### config.mk
export PLATFORM = ihp-sg13g2
export DESIGN_NAME = data_sram_bridge
export DESIGN_NICKNAME = d
export VERILOG_FILES = /design/src/rtl/data_sram_bridge_pkg.sv /design/src/rtl/data_sram_bridge.sv
export SDC_FILE = /design/constraint.sdc
export NUM_CORES = 1
export LEC_CHECK = 0
export BUFFER_PORTS_ARGS = -buffer_cell sg13g2_buf_2
export CORE_ASPECT_RATIO = 1.75
export CORE_MARGIN = 25
export CORE_UTILIZATION = 53
export DETAILED_ROUTE_END_ITERATION = 12
export HOLD_SLACK_MARGIN = 0.03
export PLACE_DENSITY = 0.87
export SLEW_MARGIN = 20
export SYNTH_ARGS = -nofsm -noshare
export SYNTH_HDL_FRONTEND = slang
export SYNTH_SLANG_ARGS = --single-unit
### constraint.sdc
create_clock -name clk -period 3.4 [get_ports clk]
set_clock_uncertainty 0.15 [all_clocks]
set_input_delay 0 -clock clk [delete_from_list [all_inputs] [get_ports clk]]
set_output_delay 0 -clock clk [all_outputs]
set_load 0.05 [all_outputs]
### src/rtl/data_sram_bridge_pkg.sv
// data_sram_bridge_pkg: state encoding and bus constants shared by the data SRAM bridge
package data_sram_bridge_pkg;
   typedef enum logic [1:0] {
      DSB_IDLE = 2'd0,
      DSB_REQ  = 2'd1,
      DSB_WAIT = 2'd2,
      DSB_DONE = 2'd3
   } dsb_state_e;
   localparam logic [1:0]  SIZE_WORD = 2'b10;
   localparam logic [3:0]  WSTRB_ALL = 4'b1111;
   localparam logic [31:0] ZERO_WORD = 32'h0000_0000;
endpackage

### src/rtl/data_sram_bridge.sv
// data_sram_bridge: turns execute's one-cycle memory strobe into a req/addr_ok/data_ok SRAM bus transfer, stalling the core meanwhile
//  clk, resetn                       clock, asynchronous active-low reset
//  mem_cs_i/mem_rw_i/mem_addr_i/     access request from execute (rw: 1 = load, 0 = store)
//  mem_wdata_i
//  mem_rdata_o                       load data, nonzero only in DONE
//  stall_o                           hold the core while a transfer is outstanding
//  adel_o/ades_o                     misaligned load/store, combinational in IDLE
//  bus_err_o                         timeout abort flag, valid in DONE
//  data_sram_*                       SRAM-like bus (req/wr/size/addr/wdata/wstrb, addr_ok/data_ok/rdata)
module data_sram_bridge
   import data_sram_bridge_pkg::*;
#(
   parameter int TIMEOUT_CYC = 255
) (
   input  logic        clk,
   input  logic        resetn,
   input  logic        mem_cs_i,
   input  logic        mem_rw_i,
   input  logic [31:0] mem_addr_i,
   input  logic [31:0] mem_wdata_i,
   output logic [31:0] mem_rdata_o,
   output logic        stall_o,
   output logic        adel_o,
   output logic        ades_o,
   output logic        bus_err_o,
   output logic        data_sram_req,
   output logic        data_sram_wr,
   output logic [1:0]  data_sram_size,
   output logic [31:0] data_sram_addr,
   output logic [31:0] data_sram_wdata,
   output logic [3:0]  data_sram_wstrb,
   input  logic        data_sram_addr_ok,
   input  logic        data_sram_data_ok,
   input  logic [31:0] data_sram_rdata
);
   // a zero-width counter is illegal, so a disabled timeout still gets one bit
   localparam int CW = (TIMEOUT_CYC > 0) ? $clog2(TIMEOUT_CYC + 1) : 1;
   dsb_state_e state, state_nx;
   logic [CW-1:0] cnt;
   logic [31:0] rdata_q;
   logic wr_q, err_q, aligned, start, timeout, finish_ok, stall_int;
   assign aligned = mem_addr_i[1:0] == 2'b00;
   assign start = state == DSB_IDLE && mem_cs_i && aligned;
   assign timeout = TIMEOUT_CYC != 0 && (state == DSB_REQ || state == DSB_WAIT) && cnt == CW'(TIMEOUT_CYC);
   assign finish_ok = (state == DSB_REQ && data_sram_addr_ok && data_sram_data_ok) || (state == DSB_WAIT && data_sram_data_ok);
   assign data_sram_size = SIZE_WORD;
   assign data_sram_wr = wr_q;
   assign data_sram_wstrb = wr_q ? WSTRB_ALL : 4'b0000;
   // the IDLE stall is combinational on mem_cs_i, so reset must mask it explicitly
   assign stall_o = stall_int && resetn;
   always_ff @(posedge clk or negedge resetn) begin
      if (!resetn) state <= DSB_IDLE;
      else state <= state_nx;
   end
   always_comb begin
      state_nx = state;
      stall_int = 1'b0;
      data_sram_req = 1'b0;
      adel_o = 1'b0;
      ades_o = 1'b0;
      mem_rdata_o = ZERO_WORD;
      bus_err_o = 1'b0;
      case (state)
         DSB_IDLE: begin
            stall_int = start;
            adel_o = mem_cs_i && !aligned && mem_rw_i;
            ades_o = mem_cs_i && !aligned && !mem_rw_i;
            state_nx = start ? DSB_REQ : DSB_IDLE;
         end
         DSB_REQ: begin
            stall_int = 1'b1;
            // withdraw the request on the abort cycle so the bus cannot accept it
            data_sram_req = !timeout;
            state_nx = (timeout || finish_ok) ? DSB_DONE : data_sram_addr_ok ? DSB_WAIT : DSB_REQ;
         end
         DSB_WAIT: begin
            stall_int = 1'b1;
            state_nx = (timeout || data_sram_data_ok) ? DSB_DONE : DSB_WAIT;
         end
         default: begin
            mem_rdata_o = rdata_q;
            bus_err_o = err_q;
            state_nx = DSB_IDLE;
         end
      endcase
   end
   always_ff @(posedge clk or negedge resetn) begin
      if (!resetn) begin
         data_sram_addr <= ZERO_WORD;
         data_sram_wdata <= ZERO_WORD;
         wr_q <= 1'b0;
         rdata_q <= ZERO_WORD;
         err_q <= 1'b0;
         cnt <= '0;
      end else begin
         if (start) begin
            data_sram_addr <= mem_addr_i;
            data_sram_wdata <= mem_wdata_i;
            wr_q <= !mem_rw_i;
            rdata_q <= ZERO_WORD;
            err_q <= 1'b0;
         end
         if (timeout) begin
            err_q <= 1'b1;
            rdata_q <= ZERO_WORD;
         end else if (finish_ok) rdata_q <= wr_q ? ZERO_WORD : data_sram_rdata;
         cnt <= (state == DSB_IDLE) ? '0 :
                ((state == DSB_REQ && !data_sram_addr_ok) || (state == DSB_WAIT && !data_sram_data_ok)) ? cnt + 1'b1 : cnt;
      end
   end
endmodule
==> Yosys cells after proc, flatten, opt, wreduce, memory -nomap -nowiden <==
Index checks and enable logic that the tools add are counted.
{ "word_totals": {"reg_bits": 108, "latchBits": 0, "mem_bits_rw": 0, "rom_bits": 0, "wordCells": 60, "memories": 0} }
{ "classes": {"addsub": 1, "multipliers": 0, "n_div": 0, "n_lt_le_gt_ge": 0, "n_eq_ne": 3, "shifts": 0, "mux": 20, "n_bitwise": 0, "reduce_logical": 29} }
{ "op_table": {"columns": ["operator", "count"], "rows": [
  ["$mux 32", 5],
  ["$mux 8", 2],
  ["$logic_and 1x1->1", 12],
  ["$add 8x1->8 const B", 1],
  ["$eq 8x8->1 const B", 1],
  ["$mux 1", 8],
  ["$pmux 2 s3", 1],
  ["$logic_not 1->1", 5],
  ["$logic_or 1x1->1", 5],
  ["$logic_not 2->1", 2],
  ["$mux 2", 2],
  ["$mux 4", 1],
  ["$reduce_bool 2->1", 2],
  ["$reduce_bool 3->1", 1],
  ["$reduce_or 3->1", 1],
  ["$eq 2x1->1 const B", 1],
  ["$eq 2x2->1 const B", 1],
  ["$pmux 1 s2", 1],
  ["$reduce_or 2->1", 1]
]} }

==> Longest topological paths before layout <==
Gate-level depths: netlist of the first run.
{ "logic_depth": {"ltp_word": 7, "depth_mapped": 9, "mapped_depth_nobuf": 4} }

==> Least setup slack after synthesis of the first run <==
OpenSTA, ideal clock, no wires.
{ "synth_timing": {"path_type": "register -> register", "start": "reg cnt[0]", "end": "reg rdata_q[0]", "setup_ns": 0.121, "arrival_ns": 0.973, "required_time_ns": 3.129, "path_slack_ns": 2.156, "path_stages_with_launch": 10, "n_path_buf": 5, "synth_period_minus_slack_ns": 1.244, "cell_sequence": "dfrbpq_1 buf_8 and4_1 buf_4 nand4_1 buf_4 nand3_1 buf_4 buf_8 o21ai_1"} }
{ "synth_via": {"elab_chain_cells": 3, "elab_cells_between_ends": 4, "classes_between": "1 x eq/ne; 1 x mux; 2 x reduce/logical"} }
{ "synth_lines": {"columns": ["element", "line_no", "text"], "rows": [
  ["start: declaration", "data_sram_bridge.sv:39", "logic [CW-1:0] cnt;"],
  ["start signal: assignment", "data_sram_bridge.sv:107", "cnt <= (state == DSB_IDLE) ? '0 :"],
  ["$eq 8x8->1 *", "data_sram_bridge.sv:44", "assign timeout = TIMEOUT_CYC != 0 && (state == DSB_REQ || state == DSB_WAIT) && cnt == CW'(TIMEOUT_CYC);"],
  ["$logic_and 1x1->1 *", "data_sram_bridge.sv:44", null],
  ["$reduce_bool 3->1 (no line) or $mux 32 (tied branches)", null, null],
  ["end signal: assignment", "data_sram_bridge.sv:106", "end else if (finish_ok) rdata_q <= wr_q ? ZERO_WORD : data_sram_rdata;"],
  ["end: declaration", "data_sram_bridge.sv:40", "logic [31:0] rdata_q;"]
]} }
Mark *: on every way between the ends. The rest lies on a longest branch, timed or not.
A chain may end at the register's enable or synchronous reset.

==> Worst setup path after layout of the first run <==
{ "layout_timing": {"start": "reg state[0]", "end": "reg rdata_q[1]"} }
{ "layout_via": {"elab_chain_cells": 6, "elab_cells_between_ends": 14, "classes_between": "2 x eq/ne; 2 x mux; 10 x reduce/logical"} }
{ "layout_lines": {"columns": ["element", "line_no", "text"], "rows": [
  ["start: declaration", "data_sram_bridge.sv:38", "dsb_state_e state, state_nx;"],
  ["start signal: assignment", "data_sram_bridge.sv:53", "else state <= state_nx;"],
  ["$eq 2x1->1", "data_sram_bridge.sv:44, data_sram_bridge.sv:45", null],
  ["$logic_and 1x1->1 (2 in a row)", "data_sram_bridge.sv:45", "assign finish_ok = (state == DSB_REQ && data_sram_addr_ok && data_sram_data_ok) || (state == DSB_WAIT && data_ ..."],
  ["$logic_or 1x1->1", "data_sram_bridge.sv:45", null],
  ["$mux 32", "data_sram_bridge.sv:106", null],
  ["$mux 32", "data_sram_bridge.sv:103", "if (timeout) begin"]
]} }
Parallel ways exist; a longest one is shown, timed or not.

==> results.sh, run 1 <==
export IMPL_status="complete, but fails checks"
export IMPL_violations="max-fanout violations"
export IMPL_synth_area_top_cells="dfrbpq_1 62%, mux2_1 13%, o21ai_1 4.8%"
export IMPL_relSlewSlack_pct=85.3
export IMPL_syn_avg_cell_area_sq_um=20.9
export IMPL_rows=44
export IMPL_clock_path_buffers=2
export IMPL_drt_initial_drc_count=351
export IMPL_r2r_slack_ns=1.12
export IMPL_leakage_nw=326
export IMPL_yosysTopAreaCell="dfrbpq_1"
export IMPL_num_antenna_cells=0
export IMPL_crit_type="reg2reg"
export IMPL_track_usage_pct=11.2
export IMPL_port_buffers=207
export IMPL_syn_inst=411
export IMPL_maxCapViolations=0
export IMPL_hold_viol=0
export IMPL_grt_pass1_wl_mm=38.4
export IMPL_path_cells="buf_1 -> nand3b_1 -> a21oi_1 -> buf_1 -> buf_1 -> buf_1 -> nand3_1 -> o21ai_1 -> dlygate4sd3_1"
export IMPL_cp_slowest_stage_delay_ns=0.41
export IMPL_cp_data_arrival_time_ns=2.30
export IMPL_cts_root_buf="buf_8"
export IMPL_drv_fanout=1
export IMPL_tap_cells=0
export IMPL_grt_pass1_vias=4505
export IMPL_gp_congestion=0.606
export IMPL_core_area_sq_um=15900
export IMPL_metal2_length_mm=15.9
export IMPL_cellPowerDensity_nw_per_um2=446
export IMPL_reg2regPathDepth=9
export IMPL_clk_pin_slew_worst_paths_ns=0.03
export IMPL_die_h_um=218
export IMPL_initial_core_util_pct=54.1
export IMPL_crit_end="rdata_q[1]"
export IMPL_cp_end_kind="flip-flop"
export IMPL_dr_wl_metal4_mm=1.27
export IMPL_min_period_over_period_pct=66.9
export IMPL_yosysSeqAreaShare_pct=61.6
export IMPL_cpMaxStageDelayCell="dlygate4sd3_1"
export IMPL_drive_gt1_share_pct=29.3
export IMPL_fp_dieArea_sq_um=31900
export IMPL_cts_tree="done"
export IMPL_routed_wirelength_mm=26.8
export IMPL_slew_viol_final=0
export IMPL_routed_via_density=6.07
export IMPL_synth_seq_cells=108
export IMPL_yosysUniqueCellTypes=28
export IMPL_ctsHtreeMaxLevel=4
export IMPL_rr_startpoint="state[0]"
export IMPL_boundaryPins=210
export IMPL_overflow=0
export IMPL_clock_fmax_mhz=439
export IMPL_cts_buffers=17
export IMPL_critPathRequiredTime_ns=3.43
export IMPL_rsz0062_at_grt="false"
export IMPL_areaGrowthSynthToFinish_pct=52.4
export IMPL_nets=869
export IMPL_fin_crit_ns=2.28
export IMPL_first_pass_iters=5
export IMPL_routedWlPerCell_um=34.9
export IMPL_worstReg2RegEnd="rdata_q[1]"
export IMPL_crit_fanout=8
export IMPL_worst_pin_slew_ns=0.369
export IMPL_stdcell_count=769
export IMPL_clk_latency_ns=0.29
export IMPL_route_metal3_wl_mm=9.62
export IMPL_clock_sinks=108
export IMPL_cpMostUsedCell="buf_1"
export IMPL_hold_class="in2reg"
export IMPL_fin_tns_setup_ns=0
export IMPL_vdd_drop_max_mv=11.2
export IMPL_yosys_warnings=1
export IMPL_startpoint="state[0]"
export IMPL_syn_nets=513
export IMPL_placed_cells=631
export IMPL_finalSetupViolCount=0
export IMPL_drc=0
export IMPL_vias=4668
export IMPL_grt_antenna_before_repair=0
export IMPL_yosysTopAreaCellShare_pct=61.6
export IMPL_syn_area_sq_um=8590
export IMPL_grt_max_degree=17
export IMPL_startpoint_type="flip-flop"
export IMPL_ant_nets=0
export IMPL_place_hpwl_mm=17.0
export IMPL_fp_dieW_um=146
metal layers:
metal   vias to the layer above  global-route usage, %  share of wire [%]
Metal3                      205                   13.5                 36
Metal5                        -                      0              0.063
Metal4                        2                  0.357                4.7
Metal1                     2183                      -                  -
Metal2                     2278                   33.5                 59
cells by family after synthesis:
group	Yosys count	share of synthesized area (%)
other	2	0.169
XOR/XNOR	1	0.169
flip-flops	108	61.6
multiplexers	62	13.1
AND/OR/NAND/NOR	112	12.0
AO/OA/AOI/OAI	55	6.02
buffers and inverters	71	6.99
repair_timing:
item / 4_1_cts / 5_1_grt
resized for setup: 0 / 0
hold buffers: 117 / 0
setup buffers: 0 / 0
hold endpoints to repair: 120 / 0
where the power goes:
group	total [mW]	switching, mW	internal [mW]
clock	1.07	0.367	0.708
combinational	2.03	1.30	0.726
sequential	2.73	0.230	2.50
total	5.84	1.90	3.94
Yosys cell counts, drive strengths merged:
master / number
or4: 1
nor2: 7
a21oi: 5
nand4: 3
inv: 38
and3: 2
nand3b: 4
o21ai: 45
xor2: 1
and2: 36
nand3: 39
nand2b: 4
buf: 33
a221oi: 1
dfrbpq: 108
and4: 1
a22oi: 1
mux2: 62
nand2: 8
tielo: 1
a21o: 3
or2: 1
nor3: 6
tiehi: 1
worst min path at each step:
stage | from | endpoint | slack (ns) | cells after the start
after floorplan | mem_rw_i | data_sram_wr | -0.07 | 1
after global placement | mem_rw_i | data_sram_wr | 0.01 | 2
after detailed placement | mem_rw_i | data_sram_wr | 0.01 | 2
after CTS | data_sram_rdata[9] | rdata_q[9] | 0.08 | 4
after global routing | mem_wdata_i[11] | data_sram_wdata[11] | 0.09 | 3
final | mem_wdata_i[17] | data_sram_wdata[17] | 0.11 | 3
stage by stage:
step           power (mW)  area, sq um  setup slack (ns)  hold WS, ns  utilization, %
6_report             5.84        13100              1.12        0.110            82.4
5_1_grt              6.02        13100              1.04       0.0916            82.4
4_1_cts              5.74        13100              1.25       0.0831            82.4
3_5_place_dp         4.51        10400              1.34       0.0137            65.5
3_3_place_gp         4.47        10400              1.47      0.00952            65.5
2_1_floorplan        3.96         8590              2.16      -0.0683               -
flip-flops by register name, summed over array words and instances, names as in the netlist:
name             flops
state                2
cnt                  8
data_sram_wdata     32
data_sram_wr         1
rdata_q             32
err_q                1
data_sram_addr      32
layout by cell type (no fill, tap or decap), types with 5 or more instances in the layout:
| cell | netlist | final |
|---|---|---|
| nand3_1 | 39 | 39 |
| o21ai_1 | 45 | 45 |
| nor3_1 | 6 | 6 |
| buf_1 | 17 | 46 |
| buf_16 | 0 | 16 |
| dlygate4sd3_1 | 0 | 117 |
| inv_1 | 38 | 42 |
| mux2_1 | 62 | 62 |
| dfrbpq_1 | 108 | 108 |
| and2_1 | 36 | 36 |
| nand2_1 | 8 | 8 |
| a21oi_1 | 5 | 5 |
| nor2_1 | 6 | 6 |
| buf_2 | 3 | 207 |
layout make-up:
class / instances / area [sq um]
repair buffers: 370 / 4120
flip-flops and latches: 108 / 5290
clock buffers: 17 / 749
multi-input cells: 230 / 2690
inverters: 38 / 207
tie cells: 2 / 14.5
fillers: 480 / 2790
clock inverters: 4 / 21.8
critical path, delay by kind of cell (launching register included):
kind	cells	cell delay, ns
AOI/OAI and AO/OA	2	0.31
DFF	1	0.19
and+or+nand+nor	2	0.30
buffers and inverters	5	1.21
(Power assumes the default switching activity.)
==> run 2, diff against run 1 <==
Settings changed: CORE_UTILIZATION 53 to 49, PLACE_DENSITY 0.87 to 0.81.
Clock period 3.4 ns to 2.3 ns, I/O delays scaled along.
==> run 2 against run 1 <==
  * The flow still finishes with violations (max-fanout violations)
  * Critical path depth down 1
  * Flip-flop and latch count did not move
  * Cell count grew 0.13%
  * Wire length shrank 4.0%
  * Via count fell by 3.4%
  * Combinational power is 45% higher
  * Critical path type unchanged
  * Critical endpoint is now rdata_q[22]
  * Largest cell class unchanged
  * Largest power group unchanged
==> results.sh, run 2 (synthesis results as in run 1) <==
export IMPL_status="complete, but fails checks"
export IMPL_violations="max-fanout violations"
export IMPL_finalSetupViolCount=0
export IMPL_cts_tree="done"
export IMPL_core_area_sq_um=16900
export IMPL_fin_crit_ns=2.00
export IMPL_cts_buffers=17
export IMPL_worst_hold_path_num_cells=4
export IMPL_cp_data_arrival_time_ns=2.01
export IMPL_clk_pin_slew_worst_paths_ns=0.03
export IMPL_grt_antenna_before_repair=0
export IMPL_hold_viol=0
export IMPL_fin_ws_ns=0.298
export IMPL_track_usage_pct=10.3
export IMPL_clock_fmax_mhz=500
export IMPL_drive_gt1_share_pct=29.4
export IMPL_critPathRequiredTime_ns=2.31
export IMPL_final_util_pct=77.3
export IMPL_cpMostUsedCell="buf_1"
export IMPL_clock_path_buffers=2
export IMPL_clk_latency_ns=0.29
export IMPL_clock_sinks=108
export IMPL_startpoint_type="flip-flop"
export IMPL_r2r_slack_ns=0.30
export IMPL_cp_buffers_inverters=4
export IMPL_finalPower_mw=8.55
export IMPL_initial_core_util_pct=50.8
export IMPL_crit_fanout=8
export IMPL_num_antenna_cells=0
export IMPL_metal2_length_mm=15.2
export IMPL_final_common_cell="buf_2"
export IMPL_worstHoldEndpoint="rdata_q[11]"
export IMPL_fp_dieW_um=150
export IMPL_die_h_um=225
export IMPL_cts_root_buf="buf_8"
export IMPL_routed_wirelength_mm=25.7
export IMPL_cp_slowest_stage_delay_ns=0.40
export IMPL_boundaryPins=210
export IMPL_crit_type="reg2reg"
export IMPL_cp_end_kind="flip-flop"
export IMPL_rows=45
export IMPL_worst_pin_slew_ns=0.387
export IMPL_critPathTopFamily="buffers and inverters"
export IMPL_routed_via_density=5.86
export IMPL_vias=4509
export IMPL_maxCapViolations=0
export IMPL_rr_startpoint="state[0]"
export IMPL_tap_cells=0
export IMPL_leakage_nw=384
export IMPL_final_cell_mix="208 x buf_2, 112 x dlygate4sd3_1, 108 x dfrbpq_1"
export IMPL_routedWlPerCell_um=33.4
export IMPL_path_cells="buf_1 -> xor2_1 -> nand4_1 -> buf_1 -> buf_1 -> nand3_1 -> dlygate4sd3_1 -> o21ai_1"
export IMPL_fin_tns_setup_ns=0
export IMPL_grt_max_degree=17
export IMPL_post_cts_resized=0
export IMPL_worstHoldStart="data_sram_rdata[11]"
export IMPL_drv_fanout=1
export IMPL_final_area_sq_um=13100
export IMPL_vdd_drop_max_mv=7.65
export IMPL_placement_cell_area_sq_um=10500
export IMPL_nets=870
export IMPL_reg_top3="data_sram_addr x32, data_sram_wdata x32, rdata_q x32"
export IMPL_relSlewSlack_pct=84.6
export IMPL_route_metal3_wl_mm=9.31
export IMPL_fp_dieArea_sq_um=33800
export IMPL_place_hpwl_mm=17.6
export IMPL_ctsHtreeMaxLevel=4
export IMPL_min_period_over_period_pct=87.0
export IMPL_gp_congestion=0.636
export IMPL_cpMaxStageDelayCell="dlygate4sd3_1"
export IMPL_port_buffers=207
export IMPL_reg2regPathDepth=8
export IMPL_grt_pass1_wl_mm=37.1
export IMPL_drc=0
export IMPL_place_ws_ns=0.543
export IMPL_rsz0062_at_grt="false"
export IMPL_grt_pass1_vias=4524
export IMPL_drt_initial_drc_count=252
export IMPL_first_pass_iters=4
export IMPL_overflow=0
export IMPL_worstReg2RegEnd="rdata_q[22]"
export IMPL_areaGrowthSynthToFinish_pct=51.9
export IMPL_fill_cells=594
export IMPL_slew_viol_final=0
export IMPL_dr_wl_metal4_mm=1.25
export IMPL_cellPowerDensity_nw_per_um2=654
export IMPL_ant_nets=0
export IMPL_hold_class="in2reg"
-- run 2: how the worst max path moves through the flow --
stage | cells after the start | slack [ns] | from | end
floorplan | 9 | 1.06 | cnt[0] | rdata_q[0]
global placement | 7 | 0.65 | state[0] | rdata_q[12]
detailed placement | 7 | 0.54 | state[0] | rdata_q[8]
CTS | 7 | 0.39 | cnt[1] | rdata_q[21]
global route | 7 | 0.16 | cnt[1] | rdata_q[22]
finish | 8 | 0.30 | state[0] | rdata_q[22]
-- run 2: through the flow --
stage / hold WS (ns) / std cells
global route: 0.0886 / 770
finish: 0.0984 / 770
global placement: 0.0130 / 637
floorplan: -0.0683 / 411
CTS: 0.0792 / 770
detailed placement: 0.0210 / 637
-- run 2: worst min-delay path, cell delays in order --
cell	delay, ns
dlygate4sd3_1	0.36
buf_2	0.07
nand3_1	0.04
o21ai_1	0.04
-- run 2: timing repair --
action | CTS | global route
setup buffers | 0 | 0
endpoints found under the setup margin | 0 | 0
endpoints found under the hold margin | 120 | 0
hold buffers | 112 | 0
-- run 2: layout make-up --
cell class | count | area, sq um | area share, %
clock buffers | 17 | 749 | 5.74
clock inverters | 4 | 21.8 | 0.167
inverters | 38 | 207 | 1.58
multi-input cells | 230 | 2690 | 20.6
flip-flops and latches | 108 | 5290 | 40.5
tie cells | 2 | 14.5 | 0.111
repair buffers | 371 | 4090 | 31.3
-- run 2: power breakdown --
| group | total [mW] | switching, mW | internal (mW) |
|---|---|---|---|
| Combinational | 2.94 | 1.89 | 1.05 |
| Sequential | 4.03 | 0.334 | 3.70 |
| Clock | 1.57 | 0.526 | 1.05 |
-- run 2: per-layer routing --
layer   track usage [%]  part of all wire, %  vias to the layer above
Metal5                0                0.031                        -
Metal4            0.908                  4.8                        4
Metal3             12.7                   36                      187
Metal2             29.5                   59                     2134
Metal1                -                    -                     2184
==> run 3, diff against run 2 <==
--- a/config.mk
+++ b/config.mk
@@ -6,5 +6,5 @@
 export NUM_CORES = 1
 export LEC_CHECK = 0
-export BUFFER_PORTS_ARGS = -buffer_cell sg13g2_buf_2
+export BUFFER_PORTS_ARGS = -buffer_cell sg13g2_buf_4
 export CORE_ASPECT_RATIO = 1.75
 export CORE_MARGIN = 25
==> constraint.sdc (replaced) <==
create_clock -name clk -period 2.3 [get_ports clk]
set_clock_uncertainty 0.15 [all_clocks]
set_input_delay 0.46 -clock clk [delete_from_list [all_inputs] [get_ports clk]]
set_output_delay 0.46 -clock clk [all_outputs]
set_load 0.05 [all_outputs]
==> run 3 against run 2 <==
  * Cell count fell by 14%
  * Worst setup slack got worse by 0.10 ns
  * Wire length fell by 14%
  * The run still ends with max-fanout violations unresolved
  * Via count fell by 16%
==> results.sh, run 3 (synthesis results as in run 1) <==
export IMPL_cts_buffers=17
export IMPL_worstReg2RegEnd="rdata_q[10]"
export IMPL_overflow=0
export IMPL_rows=45
export IMPL_num_antenna_cells=0
export IMPL_cp_slowest_stage_delay_ns=0.23
export IMPL_final_area_sq_um=12400
export IMPL_worstHoldEndpoint="data_sram_addr[1]"
export IMPL_postCtsSetupBuffers=0
export IMPL_drc=0
export IMPL_drv_fanout=1
export IMPL_rr_startpoint="cnt[1]"
export IMPL_startpoint_type="flip-flop"
export IMPL_cellPowerDensity_nw_per_um2=695
export IMPL_use_metal2_pct=25.4
export IMPL_vdd_drop_max_mv=8.92
export IMPL_core_area_sq_um=16900
export IMPL_clk_latency_ns=0.29
export IMPL_grt_util_metal4_pct=0.240
export IMPL_drive_gt1_share_pct=34.2
export IMPL_reg2regPathDepth=7
export IMPL_rsz0062_at_grt="false"
export IMPL_grt_max_degree=17
export IMPL_tap_cells=0
export IMPL_relSlewSlack_pct=83.7
export IMPL_crit_type="reg2out"
export IMPL_fp_dieArea_sq_um=33800
export IMPL_clock_sinks=108
export IMPL_nets=760
export IMPL_fin_crit_ns=2.10
export IMPL_worst_hold_path_num_cells=1
export IMPL_fin_tns_setup_ns=0
export IMPL_reg_top3="data_sram_addr x32, data_sram_wdata x32, rdata_q x32"
export IMPL_routed_wirelength_mm=22.2
export IMPL_areaGrowthSynthToFinish_pct=43.9
export IMPL_status="complete, but fails checks"
export IMPL_initial_core_util_pct=50.8
export IMPL_clk_pin_slew_worst_paths_ns=0.03
export IMPL_violations="max-fanout violations"
export IMPL_clock_fmax_mhz=476
export IMPL_ant_nets=0
export IMPL_path_cells="buf_1 -> and2_1 -> buf_1 -> buf_1 -> and2_1 -> buf_4"
export IMPL_grt_antenna_before_repair=0
export IMPL_final_common_cell="buf_4"
export IMPL_worst_pin_slew_ns=0.409
export IMPL_boundaryPins=210
export IMPL_slew_viol_final=0
export IMPL_grt_pass1_vias=3922
export IMPL_clock_path_buffers=2
export IMPL_cpMaxStageDelayCell="and2_1"
export IMPL_worstHoldStart="data_sram_addr[1]"
export IMPL_drt_initial_drc_count=175
export IMPL_hold_viol=0
export IMPL_cp_data_arrival_time_ns=1.49
export IMPL_placement_cell_area_sq_um=11600
export IMPL_maxCapViolations=0
export IMPL_port_buffers=207
export IMPL_holdBufCountCts=0
export IMPL_cpMostUsedCell="buf_1"
export IMPL_top_usage_layer="Metal2"
export IMPL_die_h_um=225
export IMPL_gp_congestion=0.628
export IMPL_routedWlPerCell_um=33.6
export IMPL_vias=3785
export IMPL_first_pass_iters=4
export IMPL_use_metal3_pct=12.0
export IMPL_place_hpwl_mm=18.9
export IMPL_final_cell_mix="207 x buf_4, 108 x dfrbpq_1, 62 x mux2_1"
export IMPL_min_period_over_period_pct=91.4
export IMPL_ctsHtreeMaxLevel=4
export IMPL_cts_tree="done"
export IMPL_cp_end_kind="output port"
export IMPL_r2r_slack_ns=0.43
export IMPL_critPathRequiredTime_ns=1.69
export IMPL_crit_fanout=8
export IMPL_track_usage_pct=9.07
export IMPL_finalSetupViolCount=0
export IMPL_fp_dieW_um=150
export IMPL_hold_class="reg2reg"
export IMPL_cts_root_buf="buf_8"
export IMPL_leakage_nw=400
export IMPL_post_cts_resized=0
export IMPL_grt_pass1_wl_mm=32.3
export IMPL_routed_via_density=5.73
==> run 3: changes by cell type in the layout (fill, tap and decap cells not counted), sizes merged <==
cell	before	now
buf	276	278
dlygate4sd3	112	0
==> run 3: layer usage <==
metal	routed length, um	share of wire [%]	vias to the layer above
Metal2	13200	59	1755
Metal1	-	-	1964
Metal5	11	0.050	-
Metal4	415	1.9	2
Metal3	8620	39	64
==> run 3: worst max-delay path by stage <==
stage | start | endpoint | slack (ns)
2_1_floorplan | mem_addr_i[0] | stall_o | 0.51
3_3_place_gp | cnt[1] | rdata_q[11] | 0.53
3_5_place_dp | cnt[1] | rdata_q[10] | 0.46
4_1_cts | state[0] | mem_rdata_o[7] | 0.16
5_1_grt | state[0] | mem_rdata_o[14] | 0.05
6_report | state[0] | mem_rdata_o[15] | 0.20
==> run 3: area by class of cell <==
type / count / area, sq um
flip-flops and latches: 108 / 5290
tie cells: 2 / 14.5
multi-input cells: 230 / 2690
clock buffers: 17 / 749
repair buffers: 261 / 3400
fillers: 731 / 4530
clock inverters: 4 / 21.8
inverters: 38 / 207
==> run 3: critical path, delay by kind of cell (launching register included) <==
family / cells / cell delay (ns)
flip-flops: 1 / 0.19
buffers and inverters: 4 / 0.66
AND/OR/NAND/NOR: 2 / 0.36
==> run 3: metrics by stage <==
| step | utilization (%) | setup WS [ns] | cells | total power, mW | hold WS [ns] |
|---|---|---|---|---|---|
| detailed placement | 68.6 | 0.458 | 639 | 7.08 | 0.119 |
| CTS | 73.2 | 0.162 | 660 | 8.66 | 0.127 |
| floorplan | - | 0.507 | 411 | 5.85 | 0.125 |
| global placement | 68.6 | 0.530 | 639 | 7.00 | 0.118 |
| finish | 73.2 | 0.198 | 660 | 8.60 | 0.123 |
| global route | 73.2 | 0.0469 | 660 | 8.93 | 0.145 |
==> run 3: power by group <==
part           total, mW  internal [mW]  switching, mW
registers           4.03           3.70          0.325
clock network       1.56           1.05          0.513
logic               3.02           1.20           1.82
total               8.60           5.94           2.66
